[src/rtl/tx_pkg.sv]
// Shared definitions for the polyphase QPSK branch shaper: symbol codes,
// the default root-raised-cosine tap set and a constant-safe clog2.
package tx_pkg;

   // 2-bit symbol codes held in the symbol line; the MAC only ever adds,
   // subtracts or skips a coefficient, so no multipliers are needed.
   localparam logic [1:0] SYM_ZERO = 2'b00;
   localparam logic [1:0] SYM_POS  = 2'b01;
   localparam logic [1:0] SYM_NEG  = 2'b11;

   // Geometry of the default tap set.
   localparam int RRC_OS     = 4;
   localparam int RRC_NBAUD  = 6;
   localparam int RRC_COEF_W = 8;

   // RRC, roll-off ~0.35, 4 samples/symbol over 6 symbols, peak scaled to 62.
   // Tap t lives at bits [t*8 +: 8]. The response is symmetric, so the
   // listing order (tap 23 first) reads the same either way.
   localparam logic [RRC_OS*RRC_NBAUD*RRC_COEF_W-1:0] RRC_COEF = {
      8'h01, 8'h03, 8'h04, 8'h01, 8'hFA, 8'hF5, 8'hF6, 8'hFE,
      8'h0E, 8'h21, 8'h33, 8'h3E, 8'h3E, 8'h33, 8'h21, 8'h0E,
      8'hFE, 8'hF6, 8'hF5, 8'hFA, 8'h01, 8'h04, 8'h03, 8'h01
   };

   // Ceiling log2, usable in parameter expressions; returns at least 1 so
   // derived index ports never collapse to zero width.
   function automatic int clog2(input int value);
      int r;
      r = 1;
      while ((1 << r) < value) begin
         r = r + 1;
      end
      return r;
   endfunction

endpackage

[src/rtl/tx_polyphase_mac.sv]
// Combinational multiply-free MAC for one polyphase branch: for the given
// phase p it sums sym[k]*COEF[k*OS+p] over the NBAUD symbols of the line.
module tx_polyphase_mac
   import tx_pkg::*;
#(
   parameter int OS     = 4,
   parameter int NBAUD  = 6,
   parameter int COEF_W = 8,
   parameter logic [OS*NBAUD*COEF_W-1:0] COEF = RRC_COEF,
   localparam int PH_W  = clog2(OS),
   localparam int ACC_W = COEF_W + clog2(NBAUD) + 1
) (
   input  logic [2*NBAUD-1:0]       i_sym,
   input  logic [PH_W-1:0]          i_phase,
   output logic signed [ACC_W-1:0]  o_acc
);

   // Index width that exactly addresses the flat coefficient vector.
   localparam int IDX_W = clog2(OS*NBAUD*COEF_W);

   // Running partial sums; psum[k+1] includes the term of symbol k.
   logic signed [ACC_W-1:0] psum [NBAUD+1];

   assign psum[0] = '0;

   for (genvar k = 0; k < NBAUD; k++) begin : g_tap
      logic [IDX_W-1:0]          base;
      logic signed [COEF_W-1:0]  coef;
      logic signed [ACC_W-1:0]   coef_ext;
      logic [1:0]                sym;
      logic signed [ACC_W-1:0]   term;

      // Symbol k sees tap k*OS+p for the branch currently being computed.
      assign base     = IDX_W'((k*OS + int'(i_phase)) * COEF_W);
      assign coef     = COEF[base +: COEF_W];
      assign coef_ext = ACC_W'(coef);
      assign sym      = i_sym[2*k +: 2];

      // +coef, -coef or nothing depending on the symbol code.
      assign term = (sym == SYM_POS) ? coef_ext :
                    (sym == SYM_NEG) ? -coef_ext : '0;

      assign psum[k+1] = psum[k] + term;
   end

   assign o_acc = psum[NBAUD];

endmodule

[src/rtl/tx_polyphase_shaper.sv]
// QPSK branch transmitter: takes one bit per OS clocks, maps it to +1/-1,
// pulse-shapes it with a polyphase FIR and emits one saturated sample per
// enabled clock. Two register stages: MAC result, then shifted/saturated
// output, so a symbol's tap j contribution leaves two clocks after it is
// accepted plus j.
module tx_polyphase_shaper
   import tx_pkg::*;
#(
   parameter int OS     = 4,
   parameter int NBAUD  = 6,
   parameter int COEF_W = 8,
   parameter int OUT_W  = 8,
   parameter int SHIFT  = 0,
   parameter logic [OS*NBAUD*COEF_W-1:0] COEF = RRC_COEF,
   localparam int PH_W  = clog2(OS),
   localparam int ACC_W = COEF_W + clog2(NBAUD) + 1
) (
   input  logic                     clk,
   input  logic                     rst,
   input  logic                     i_enable,
   input  logic                     i_valid,
   input  logic                     i_bit,
   output logic                     o_ready,
   output logic signed [OUT_W-1:0]  o_data,
   output logic                     o_valid,
   output logic [PH_W-1:0]          o_phase,
   output logic                     o_underrun
);

   localparam logic [PH_W-1:0] PH_LAST = PH_W'(OS - 1);
   localparam int              Y_MAX   = (2 ** (OUT_W - 1)) - 1;
   localparam int              Y_MIN   = -(2 ** (OUT_W - 1));

   // Phase counter, symbol line (sym[0] in the two LSBs) and pipeline.
   logic [PH_W-1:0]          phase_q, phase_d;
   logic [2*NBAUD-1:0]       sym_q, sym_d;
   logic signed [ACC_W-1:0]  acc_q, acc_d;
   logic [PH_W-1:0]          acc_ph_q, acc_ph_d;
   logic signed [OUT_W-1:0]  data_q, data_d;
   logic [PH_W-1:0]          out_ph_q, out_ph_d;
   logic                     valid_q, valid_d;
   logic [1:0]               fill_q, fill_d;

   logic                     slot;
   logic [1:0]               new_sym;
   logic [PH_W-1:0]          mac_ph;
   logic signed [ACC_W-1:0]  mac_acc;
   logic signed [ACC_W-1:0]  shifted;
   logic signed [31:0]       shifted_w;
   logic signed [OUT_W-1:0]  sat_val;

   // Handshake: a bit is taken on a clock edge where i_valid & o_ready.
   // o_ready is high only in the phase-0 slot of an enabled, non-reset
   // cycle; i_valid outside that slot is simply ignored and the source is
   // never held off beyond o_ready. A phase-0 slot without i_valid inserts
   // a zero symbol and raises o_underrun for that cycle.
   assign slot       = (phase_q == '0);
   assign o_ready    = i_enable & slot & rst;
   assign o_underrun = o_ready & ~i_valid;
   assign new_sym    = i_valid ? (i_bit ? SYM_NEG : SYM_POS) : SYM_ZERO;

   // The MAC works on the phase slot that has just been filled, which is
   // one behind the free-running counter.
   assign mac_ph = (phase_q == '0) ? PH_LAST : phase_q - PH_W'(1);

   tx_polyphase_mac #(
      .OS     (OS),
      .NBAUD  (NBAUD),
      .COEF_W (COEF_W),
      .COEF   (COEF)
   ) u_mac (
      .i_sym   (sym_q),
      .i_phase (mac_ph),
      .o_acc   (mac_acc)
   );

   assign shifted   = acc_q >>> SHIFT;
   assign shifted_w = 32'(shifted);

   // Clamp the scaled accumulator into the signed output range.
   always_comb begin
      sat_val = OUT_W'(shifted_w);
      if (shifted_w > Y_MAX) begin
         sat_val = OUT_W'(Y_MAX);
      end else if (shifted_w < Y_MIN) begin
         sat_val = OUT_W'(Y_MIN);
      end
   end

   // Next state: everything advances only on enabled clocks, otherwise holds.
   always_comb begin
      phase_d  = phase_q;
      sym_d    = sym_q;
      acc_d    = acc_q;
      acc_ph_d = acc_ph_q;
      data_d   = data_q;
      out_ph_d = out_ph_q;
      valid_d  = 1'b0;
      fill_d   = fill_q;
      if (i_enable) begin
         phase_d  = (phase_q == PH_LAST) ? '0 : phase_q + PH_W'(1);
         if (slot) begin
            sym_d = {sym_q[2*NBAUD-3:0], new_sym};
         end
         acc_d    = mac_acc;
         acc_ph_d = mac_ph;
         data_d   = sat_val;
         out_ph_d = acc_ph_q;
         valid_d  = (fill_q == 2'd2);
         if (fill_q != 2'd2) begin
            fill_d = fill_q + 2'd1;
         end
      end
   end

   // State register; reset clears symbols in flight and the whole pipeline.
   always_ff @(posedge clk) begin
      if (!rst) begin
         phase_q  <= '0;
         sym_q    <= '0;
         acc_q    <= '0;
         acc_ph_q <= '0;
         data_q   <= '0;
         out_ph_q <= '0;
         valid_q  <= 1'b0;
         fill_q   <= '0;
      end else begin
         phase_q  <= phase_d;
         sym_q    <= sym_d;
         acc_q    <= acc_d;
         acc_ph_q <= acc_ph_d;
         data_q   <= data_d;
         out_ph_q <= out_ph_d;
         valid_q  <= valid_d;
         fill_q   <= fill_d;
      end
   end

   assign o_data  = data_q;
   assign o_phase = out_ph_q;
   assign o_valid = valid_q;

endmodule

[config.mk]
export PLATFORM = asap7
export DESIGN_NAME = tx_polyphase_shaper
export DESIGN_NICKNAME = d
export VERILOG_FILES = /design/src/rtl/tx_pkg.sv /design/src/rtl/tx_polyphase_mac.sv /design/src/rtl/tx_polyphase_shaper.sv
export SDC_FILE = /design/constraint.sdc
export NUM_CORES = 1
export LEC_CHECK = 0
export ABC_AREA = 1
export BUFFER_PORTS_ARGS = -buffer_cell BUFx2_ASAP7_75t_R
export CORE_MARGIN = 1.5
export CORE_UTILIZATION = 62
export CORNER = WC
export DETAILED_ROUTE_END_ITERATION = 10
export PLACE_DENSITY = 0.83
export SYNTH_ARGS = -nofsm -noshare
export SYNTH_HDL_FRONTEND = slang
export SYNTH_HIERARCHICAL = 1
export SYNTH_MINIMUM_KEEP_SIZE = 0
export SYNTH_SLANG_ARGS = --single-unit
export TNS_END_PERCENT = 1
[constraint.sdc]
# times in ps, capacitances in fF
create_clock -name clk -period 1040 [get_ports clk]
set_clock_uncertainty 20 [all_clocks]
set_input_delay 104 -clock clk [delete_from_list [all_inputs] [get_ports clk]]
set_output_delay 104 -clock clk [all_outputs]
set_load 0.5 [all_outputs]
======== Word level (Yosys, flattened, before mapping) ========
Cells that the tools add are included.
storage, ports and cells
  flip-flop bits (word level) ............. 41
  bits of input ports ..................... 5
  output and inout bits ................... 13
  logic and storage cells ................. 76
cells by class
  add/subtract/negate cells ............... 19
  magnitude comparators ................... 2
  equality and inequality tests ........... 15
  shifts and indexed selects .............. 6
  mux-type cells .......................... 18
  bitwise gates (word level) .............. 4
  reduce and logical (&&, ||, !) cells .... 4
operator list
  cell                                                                              number
  192-bit by 9-bit indexed part select with 8-bit output, first input constant      5
  192-bit by 6-bit indexed part select with 8-bit output, first input constant      1
  12-bit 2-to-1 mux                                                                 12
  12-bit negation                                                                   6
  12-bit adder                                                                      5
  2-bit equality test, second input constant                                        8
  8-bit 2-to-1 mux                                                                  2
  2-bit by 1-bit equality test with 1-bit output, second input constant             6
  12-bit by 8-bit greater-than comparator with 1-bit output, second input constant  1
  12-bit by 8-bit less-than comparator with 1-bit output, second input constant     1
  4-bit by 2-bit adder with 5-bit output, first input constant                      2
  5-bit by 2-bit adder with 5-bit output, first input constant                      2
  2-bit 2-to-1 mux                                                                  4
  2-bit AND reduction                                                               3
  2-bit by 1-bit adder with 2-bit output, second input constant                     2
  3-bit by 2-bit adder with 4-bit output, first input constant                      1
  1-bit AND                                                                         3
  2-bit zero test                                                                   1
  2-bit != test, second input constant                                              1
  2-bit by 1-bit subtractor with 2-bit output, second input constant                1
  1-bit NOT                                                                         1

======== Depth between registers and ports, before layout ========
Gate-level depths: netlist (run 1).
  word-level depth ........................ 12
  mapped depth ............................ 20
  depth with buffers taken out ............ 18

======== By module ========
Netlist (run 1), hierarchy kept.
modules (own cells, without submodules)
  module               times used  cells each  area each (µm²)  seq. area each (µm²)
  tx_polyphase_shaper  1           196         26.157           11.664
  tx_polyphase_mac     1           185         19.493           0.000

======== Least setup slack after synthesis (run 1) ========
No wires, ideal clock.
  kind .................................... reg2reg
  start ................................... register acc_ph_q[0] (netlist name)
  end ..................................... register acc_q[10]
  setup time .............................. 27.6 ps
  arrival time ............................ 937.0 ps
  required time ........................... 992.4 ps
  setup slack ............................. 55.4 ps
  cell stages (with the launch flop) ...... 19
  path buffers ............................ 3
  period minus slack after synthesis ...... 984.6 ps
  cell sequence ........................... DFFHQNx1 XNOR2x2 BUFx12f XOR2x2 INVx4 OA21x2 INVx1 FAx1 FAx1 INVx1 FAx1 NOR2x1 AO21x1 AOI21x1 OAI21x1 XOR2x2 BUFx2 OA211x2 BUFx2
RTL lines
  what                    RTL line                    RTL
  end signal: assignment  tx_polyphase_shaper.sv:121  acc_q <= '0;
  end signal: assignment  tx_polyphase_shaper.sv:130  acc_q <= acc_d;
  end: declaration        tx_polyphase_shaper.sv:37   logic signed [ACC_W-1:0] acc_q, acc_d;

======== Worst setup path in the final report (run 1) ========
  start ................................... register phase_q[1]
  end ..................................... register acc_q[6]
on the way
  longest elaborated chain between the ends .. 12
  elaborated cells between the ends (all ways) .. 37
  those cells by class .................... 17 x add/sub; 6 x shift; 13 x mux; 1 x reduce/logical
ends and longest elaborated chain
  what                                                                                   RTL line                    RTL
  start: declaration                                                                     tx_polyphase_shaper.sv:35   logic [PH_W-1:0] phase_q, phase_d;
  start signal: assignment                                                               tx_polyphase_shaper.sv:128  phase_q <= phase_d;
  2-bit by 1-bit subtractor with 2-bit output / 2-bit zero test (equally long branches)  tx_polyphase_shaper.sv:64   assign mac_ph = (phase_q == '0) ? PH_LAST : phase_q - PH_W'(1);
  2-bit 2-to-1 mux *                                                                     tx_polyphase_shaper.sv:64
  named net mac_ph[1]                                                                    tx_polyphase_shaper.sv:46   logic [PH_W-1:0] mac_ph;
  3-bit by 2-bit adder with 4-bit output                                                 tx_polyphase_mac.sv:34      assign base = IDX_W'((k*OS + int'(i_phase)) * COEF_W);
  192-bit by 9-bit indexed part select with 8-bit output                                 tx_polyphase_mac.sv:35      assign coef = COEF[base +: COEF_W];
  12-bit negation                                                                        tx_polyphase_mac.sv:41      (sym == SYM_NEG) ? -coef_ext : '0;
  12-bit 2-to-1 mux                                                                      tx_polyphase_mac.sv:41
  12-bit 2-to-1 mux                                                                      tx_polyphase_mac.sv:40      assign term = (sym == SYM_POS) ? coef_ext :
  12-bit adder (4 in series)                                                             tx_polyphase_mac.sv:43      assign psum[k+1] = psum[k] + term;
  12-bit adder *                                                                         tx_polyphase_mac.sv:43
  named net mac_acc[6]                                                                   tx_polyphase_shaper.sv:47   logic signed [ACC_W-1:0] mac_acc;
Mark *: on every way through the listed nets, which the timed path passes. The rest lies on a longest branch.
A chain may end at the register's enable or synchronous reset.

==> Implementation_results.wiki, run 1 <==
{| class="wikitable"
! Metric !! Value
|-
| Status || complete, no violations
|-
| Final-layout fill cell count || 365
|-
| Finished Core Util || 0.659
|-
| TritonCTS clock tree || built
|-
| Share of synthesized area occupied by flip-flops and latches || 0.256
|-
| Number of distinct library cells after synthesis || 33
|-
| Net count of the mapped netlist || a little over 400
|-
| Clock-pin slew on the worst setup and hold paths || roughly 58 ps
|-
| Count of endpoints failing hold in the final timing report || 0
|-
| Avg Inst Size Synth || between 0.1 and 0.15 µm²
|-
| Global router's overall resource usage || 0.0654
|-
| Count of antenna diodes in the layout || 0
|-
| Maximum fanout along the worst path || 11
|-
| Worst-Skew Late Latency || 83 ps
|-
| Die footprint || approximately 130 µm²
|-
| Wire length per cell after detailed routing || 1.53 µm
|-
| Gpl congestion || roughly 0.54
|-
| Worst R2R Setup Slack || ~57 ps
|-
| Die extent in y || around 12 µm
|-
| Synth Cell Area || around 46 µm²
|-
| Crit path max-delay cell type || DFFHQNx1
|-
| CTS Root Buffer Type || BUFx2
|-
| Number of warnings reported in the yosys synthesis log || 33
|-
| Clock period minus final worst setup slack || 983 ps
|-
| Initial detailed-routing violation count || 61
|-
| Number of clock buffers inserted by TritonCTS || 5
|-
| Cells taking the most area after synthesis || DFFHQNx1, FAx1, INVx1
|-
| Area of the core || between 70 and 80 µm²
|-
| Fraction of final layout cells with drive strength greater than 1 || 0.249
|-
| Crit path cell chain || XNOR2x2, XOR2x2, INVx4, NAND2x1, OA21x2, INVx2, FAx1, INVx1, FAx1, INVx1, FAx1, NOR2x1, FAx1, INVx1, AOI211x1, NOR2x1, XNOR2x2, OA21x2
|-
| IR Drop Worst-Case VDD || a little over 700 µV
|-
| Worst min-delay path class || reg2reg
|-
| Count of buffers inserted at the top-level ports || 17
|-
| Data arrival at the endpoint of the critical path || just over 1000 ps
|-
| Sum of internal, switching and leakage power || 0.000124 W
|-
| Count of cells resized by post-cts repair || 0
|-
| Sort of element at the end of the critical path || flop
|-
| Worst setup path class || reg2reg
|-
| Global-route wire length before repair || about 1200 µm
|-
| Gate count of the mapped netlist || roughly 380
|-
| Leakage dissipation || about 510 nW
|-
| Net count of the finished layout || 414
|-
| Delay of the slowest cell on the worst path || 117 ps
|-
| Layout Area Growth over Synthesis || 3.10%
|-
| Number of setup violations in the final report || 0
|-
| Ports placed on the boundary || 18
|-
| Cell type with the highest aggregate area in the netlist || DFFHQNx1
|-
| Achievable frequency || between 1 and 1.5 GHz
|-
| Floorplan die width || approximately 12 µm
|-
| Cell type with the highest occurrence count on the critical path || FAx1
|-
| Vias in the first global route || about 2700
|-
| Share of the clock period used by the worst path || 0.946
|-
| Via total after detailed routing || between 2000 and 3000
|-
| Buffers & Inverters on Critical Path || 5
|-
| Antenna-violating nets left || 0
|-
| Site row count || 31
|-
| Cell area power density || approximately 2600 mW/mm²
|-
| Largest net degree at the start of global routing || 26
|-
| Cell with the most instances after synthesis || INVx1
|-
| Cell area after layout || approximately 47 µm²
|-
| Total of flip-flops plus latches after synthesis || 40
|-
| Leftover overflow at the end of global routing || 0
|-
| Area fraction of the dominant cell type after synthesis || 0.256
|-
| Setup tns final || 0 ps
|-
| Detailed-route DRC error count || 0
|-
| Prevailing post-synth register cell || DFFHQNx1
|-
| Rel. slew slack || 0.358
|-
| Final max-slew violation count || 0
|-
| Detailed placer's ending HPWL || about 570 µm
|-
| Cell area after placement || around 46 µm²
|-
| Finished Layout Cells || between 400 and 500
|-
| Worst Tran Pin Value || about 200 ps
|-
| Setup crit start kind || flop
|-
| Fraction of registers with async set/reset || 0
|-
| Number of violations of the max-capacitance limit || 0
|-
| Vias/cell || ~6.3
|-
| Cell total after placement || between 400 and 500
|-
| CP delay by family, top || adder cells
|-
| Required @ worst endpoint || 1083 ps
|-
| Number of clock sinks || 40
|-
| Commonest cells in the netlist || INVx1, DFFHQNx1, NOR2x1, FAx1, OA21x2
|-
| Post-CTS Setup Bufs || 0
|-
| Total Wirelength || 684 µm
|-
| Bufs on Longest Clock Path || 2
|-
| RSZ-0062 raised after global routing || false
|-
| 1st-pass router iterations || 2
|-
| Number of H-tree levels || 2
|-
| Number of hold buffers added after CTS || 0
|-
| Starting Density || 0.639
|}
state kept, by name, indices dropped and copies added, names as in the netlist:
name,count
acc_ph_q,2
sym_q,12
fill_q,2
phase_q,1
o_valid,1
acc_q,12
o_phase,2
o_data,8
final timing paths:
kind	end	cells after the start	start
hold reg to reg	o_phase[1]	1	o_phase[1]
hold / removal	o_phase[1]	1	o_phase[1]
setup / recovery	acc_q[6]	18	phase_q[1]
setup reg to reg	acc_q[6]	18	phase_q[1]
where the power goes:
group          internal, W  switching [W]  total [W]
logic            0.0000259      0.0000338  0.0000601
clock network   0.00000609      0.0000123  0.0000184
registers        0.0000422     0.00000298  0.0000453
total            0.0000741      0.0000491   0.000124
cell families after synthesis:
logic type,after synthesis,share of synthesized area
fa+ha+maj,26,0.115
simple gates,93,0.194
compound gates,102,0.253
xor+xnor,13,0.0457
flops,40,0.256
buf+inv,107,0.138
metrics by stage:
step | hold slack (ps) | setup WS, ps
after global routing | 55.0 | 23.2
after global placement | 56.9 | 83.2
after floorplan | 54.2 | 55.4
after detailed placement | 57.7 | 61.0
final | 56.9 | 56.6
after CTS | 56.6 | 54.5
worst register-to-register path: stages (launching register included):
cell	delay [ps]
DFFHQNx1	117
XNOR2x2	100
XOR2x2	93
INVx4	28
NAND2x1	20
OA21x2	42
INVx2	15
FAx1	62
INVx1	31
FAx1	64
INVx1	32
FAx1	93
NOR2x1	50
FAx1	41
INVx1	31
AOI211x1	29
NOR2x1	23
XNOR2x2	44
OA21x2	29
cell type report:
type,count,area [µm²],share of cell area
multi-input combinational,234,27.7,0.589
timing repair buffer,20,1.46,0.0310
inverter,83,3.78,0.0802
sequential,40,11.7,0.248
clock inverter,2,0.175,0.00372
clock buffer,6,0.481,0.0102
tap,62,1.81,0.0384
layer usage:
layer | vias to the layer above | track usage | wire, µm
M7 | - | 0 | 0
M6 | 0 | 0 | 0
M5 | 0 | 0.0116 | 14
M4 | 22 | 0.0171 | 46
M3 | 106 | 0.144 | 374
M2 | 1542 | 0.142 | 248
M1 | 1132 | - | -
placed cells by master, fill, tap and decap left out, drive strengths merged:
master,netlist,layout
INV,83,85
MAJ,1,1
BUF,24,26
AOI211,10,10
AND4,1,1
NOR3,1,1
OR2,2,2
FA,25,25
AO21,21,21
OR3,6,6
NOR2,34,34
NAND2,22,22
AOI21,24,24
NAND3,6,6
OA21,25,25
XOR2,10,10
AO22,2,2
DFFHQN,40,40
AND3,6,6
OAI21,15,15
OA211,4,4
AO32,1,1
XNOR2,3,3
AND2,15,15
Power figures use the tool's default switching activity.
==> run 2, diff against run 1 <==
- CORE_UTILIZATION: 62 -> 61
- PLACE_DENSITY: 0.83 -> 0.82
- SYNTH_HIERARCHICAL: 1 -> default
- SYNTH_MINIMUM_KEEP_SIZE: 0 -> default
==> run 2 against run 1 <==
Effect of this change:
- sequential power shrank 12%
- combinational power is 28% lower
- fmax shrank 0.77%
- worst setup slack got worse by 7.7 ps
- synthesized area down 17%
- largest cell class unchanged
- highest routed layer unchanged
- critical path type unchanged
- global-route usage down 0.23 points
- cell area is 14% lower
- flip-flop and latch count down 4
- die area is 12% lower
- critical path depth grew 3
- synthesized cell count down 17%
==> Implementation_results.wiki, run 2 <==
{| class="wikitable"
! Metric !! Value
|-
| Final-layout fill cell count || 319 (-13%)
|-
| Clock period minus final worst setup slack || 991 ps (+7.66 ps)
|-
| Internal power consumption || 0.0000621 W (-16%)
|-
| Rel. slew slack || 0.227 (-0.131)
|-
| Layout Area Growth over Synthesis || 6.60%
|-
| Worst Hold Margin || 54.2 ps (-2.69 ps)
|-
| Site row count || 28 (-9.7%)
|-
| Count of buffers inserted at the top-level ports || 17 (unchanged)
|-
| Initial detailed-routing violation count || 40 (-34%)
|-
| Share of total power in the clock network || 0.170 (+0.022)
|-
| Net count of the finished layout || 365 (-12%)
|-
| Status || complete, no violations
|-
| Most flops, register || sym_q
|-
| Number of clock sinks || 36 (-10%)
|-
| Synth Cell Area || 38.0 µm² (-17%)
|-
| Cell with the most instances after synthesis || INVx1
|-
| Total Wirelength || 572 µm (-16%)
|-
| Cell area after placement || 39.7 µm² (-15%)
|-
| Die extent in y || 10.9 µm (-5.9%)
|-
| Share of the clock period used by the worst path || 0.953 (+0.00737)
|-
| Required @ worst endpoint || 1079 ps (-4 ps)
|-
| Count of antenna diodes in the layout || 0 (unchanged)
|-
| Share of synthesized area occupied by flip-flops and latches || 0.276 (+0.0207)
|-
| Commonest cells in the netlist || INVx1, DFFHQNx1, AO21x1, AOI21x1
|-
| Vias in the first global route || 2313 (-14%)
|-
| Achievable frequency || 1.01 GHz (-0.77%)
|-
| Number of distinct library cells after synthesis || 30 (-9.1%)
|-
| Fraction of final layout cells with drive strength greater than 1 || 0.240 (-0.00983)
|-
| IR Drop Worst-Case VDD || 545 µV (-25%)
|-
| Crit path cell chain || INVx6, BUFx2, NAND2x1, AND2x2, AO21x1, FAx1, INVx1, FAx1, INVx1, FAx1, NOR2x1, FAx1, INVx1, FAx1, INVx1, OA21x2, OAI21x1, XOR2x2, INVx1, NAND2x1, AOI21x1
|-
| 1st-pass router iterations || 2 (unchanged)
|-
| Number of setup violations in the final report || 0 (unchanged)
|-
| Setup crit start kind || flop
|-
| TritonCTS clock tree || built
|-
| Area fraction of the dominant cell type after synthesis || 0.276 (+0.0207)
|-
| Number of clock buffers inserted by TritonCTS || 5 (unchanged)
|-
| Antenna-violating nets left || 0 (unchanged)
|-
| Number of violations of the max-capacitance limit || 0 (unchanged)
|-
| Gpl congestion || 0.548 (+1.1%)
|-
| Commonest non-fill, non-tap cells in the layout || INVx1, AO21x1, DFFHQNx1
|-
| CP delay by family, top || adder cells
|-
| Crit path max-delay cell type || DFFHQNx2
|-
| Final setup margin || 48.9 ps (-7.66 ps)
|-
| Worst Tran Pin Value || 247 ps (+42.0 ps)
|-
| Total of flip-flops plus latches after synthesis || 36 (-10%)
|-
| Wire length per cell after detailed routing || 1.47 µm (-4.2%)
|-
| Prevailing post-synth register cell || DFFHQNx1
|-
| RR Startpoint || phase_q[1]
|-
| Vias/cell || 6.06 (-3.3%)
|-
| Leftover overflow at the end of global routing || 0 (unchanged)
|-
| Worst min-delay path class || in2reg
|-
| FF/Latch Area || 10.5 µm² (-9.9%)
|-
| Buffers & Inverters on Critical Path || 7 (+2)
|-
| Detailed-route DRC error count || 0 (unchanged)
|-
| Dpl ws || 30.1 ps (-30.9 ps)
|-
| Number of warnings reported in the yosys synthesis log || 1 (-97%)
|-
| Worst-Skew Late Latency || 80 ps (-3 ps)
|-
| Number of H-tree levels || 2 (unchanged)
|-
| Worst setup path class || reg2reg
|-
| Gate power share || 0.432 (-0.054)
|-
| Data arrival at the endpoint of the critical path || 1030 ps (+4 ps)
|-
| Leakage dissipation || 445 nW (-13%)
|-
| Maximum fanout along the worst path || 8 (-3)
|-
| Cells taking the most area after synthesis || DFFHQNx1, FAx1, AOI21x1
|-
| Count of endpoints failing hold in the final timing report || 0 (unchanged)
|-
| Global-route wire length before repair || 1020 µm (-14%)
|-
| Gate count of the mapped netlist || 316 (-17%)
|-
| Detailed placer's ending HPWL || 471 µm (-18%)
|-
| Cell area after layout || 40.5 µm² (-14%)
|-
| Worst Min Path Start || i_bit
|-
| Sort of element at the end of the critical path || flop
|-
| Delay of the slowest cell on the worst path || 129 ps (+12 ps)
|-
| Fraction of registers with async set/reset || 0 (unchanged)
|-
| Die footprint || 119 µm² (-12%)
|-
| Ports placed on the boundary || 18 (unchanged)
|-
| Finished Core Util || 0.684 (+0.0254)
|-
| Clock-pin slew on the worst setup and hold paths || 55 ps (-3 ps)
|-
| Share of power burned in registers || 0.397 (+0.031)
|-
| Largest net degree at the start of global routing || 25 (-3.8%)
|-
| Cell area power density || 2470 mW/mm² (-6.0%)
|-
| Total net switching power || 0.0000376 W (-23%)
|-
| Most common cell after layout, fill and taps aside || INVx1
|-
| Via total after detailed routing || 2363 (-16%)
|-
| Sw frac || 0.375 (-0.0213)
|-
| Bufs on Longest Clock Path || 2 (unchanged)
|-
| Avg Inst Size Synth || 0.120 µm² (+0.39%)
|-
| Max FFs per register || 12
|-
| CTS Root Buffer Type || BUFx2
|-
| Cell type with the highest aggregate area in the netlist || DFFHQNx1
|-
| Final max-slew violation count || 0 (unchanged)
|-
| Global router's overall resource usage || 0.0631 (-0.00226)
|-
| Starting Density || 0.642 (+0.00288)
|-
| Origin of the worst setup path || phase_q[1]
|-
| Area of combinational cells with multiple inputs || 22.6 µm² (-18%)
|-
| Net count of the mapped netlist || 348 (-15%)
|-
| Area of the core || 59.2 µm² (-17%)
|-
| Floorplan die width || 10.9 µm (-5.9%)
|}
[run 2: per-stage QoR]
| stage | power (W) | std cells | setup TNS, ps |
|---|---|---|---|
| global route | 0.000104 | 390 | -0.447 |
| CTS | 0.000101 | 387 | 0 |
| finish | 0.000100 | 390 | 0 |
| floorplan | 0.0000809 | 316 | 0 |
| global placement | 0.0000840 | 379 | 0 |
| detailed placement | 0.0000846 | 379 | 0 |
[run 2: logic make-up (layout without fill, tap and decap cells)]
kind of cell | after synthesis | count (layout) | synth area share
AOI/OAI and AO/OA | 92 | 92 | 0.250
buffers and inverters | 88 | 106 | 0.129
and+or+nand+nor | 62 | 62 | 0.153
DFF | 36 | 36 | 0.276
adders and majority gates | 27 | 27 | 0.145
xor gates and xnor gates | 11 | 11 | 0.0464
[run 2: cell type report]
type / instances / share of cell area
repair buffers: 26 / 0.0468
well taps: 56 / 0.0403
multi-input cells: 192 / 0.558
flip-flops and latches: 36 / 0.259
inverters: 72 / 0.0806
clock buffers: 7 / 0.0126
clock inverters: 1 / 0.00252
[run 2: final timing paths]
| kind | to | slack (ps) | cells past startpoint |
|---|---|---|---|
| setup / recovery | acc_q[11] | 49 | 21 |
| setup reg to reg | acc_q[11] | 49 | 21 |
| hold / removal | sym_q[1] | 54 | 3 |
| hold reg to reg | acc_q[3] | 55 | 1 |
[run 2: power by group through the flow]
stage / Clock (W) / Combinational, W / Sequential, W
2_1_floorplan: 0 / 0.0000403 / 0.0000406
3_3_place_gp: 0 / 0.0000429 / 0.0000412
3_5_place_dp: 0 / 0.0000433 / 0.0000413
4_1_cts: 0.0000173 / 0.0000434 / 0.0000399
5_1_grt: 0.0000182 / 0.0000459 / 0.0000401
6_report: 0.0000170 / 0.0000433 / 0.0000398
[run 2: worst reg2reg max path: stages (launching register included)]
cell and delay [ps]:
DFFHQNx2 129, INVx6 20, BUFx2 53, NAND2x1 43, AND2x2 46, AO21x1 40
FAx1 80, INVx1 33, FAx1 30, INVx1 27, FAx1 92, NOR2x1 40
FAx1 38, INVx1 28, FAx1 52, INVx1 40, OA21x2 44, OAI21x1 19
XOR2x2 47, INVx1 17, NAND2x1 16, AOI21x1 18
[run 2: per-layer routing]
metal / vias to the layer above / track usage / routed length [µm]
M2: 1303 / 0.128 / 206
M3: 93 / 0.132 / 308
M6: 0 / 0 / 0
M1: 948 / - / -
M4: 19 / 0.0219 / 38
M5: 0 / 0.0237 / 19
M7: - / 0 / 0
[run 2: timing repair]
item | 4_1_cts | 5_1_grt
hold buffers | 0 | 0
gates resized for setup | 0 | 1
setup buffers | 0 | 3
hold endpoints to repair | 0 | 0
setup endpoints to repair | 0 | 3
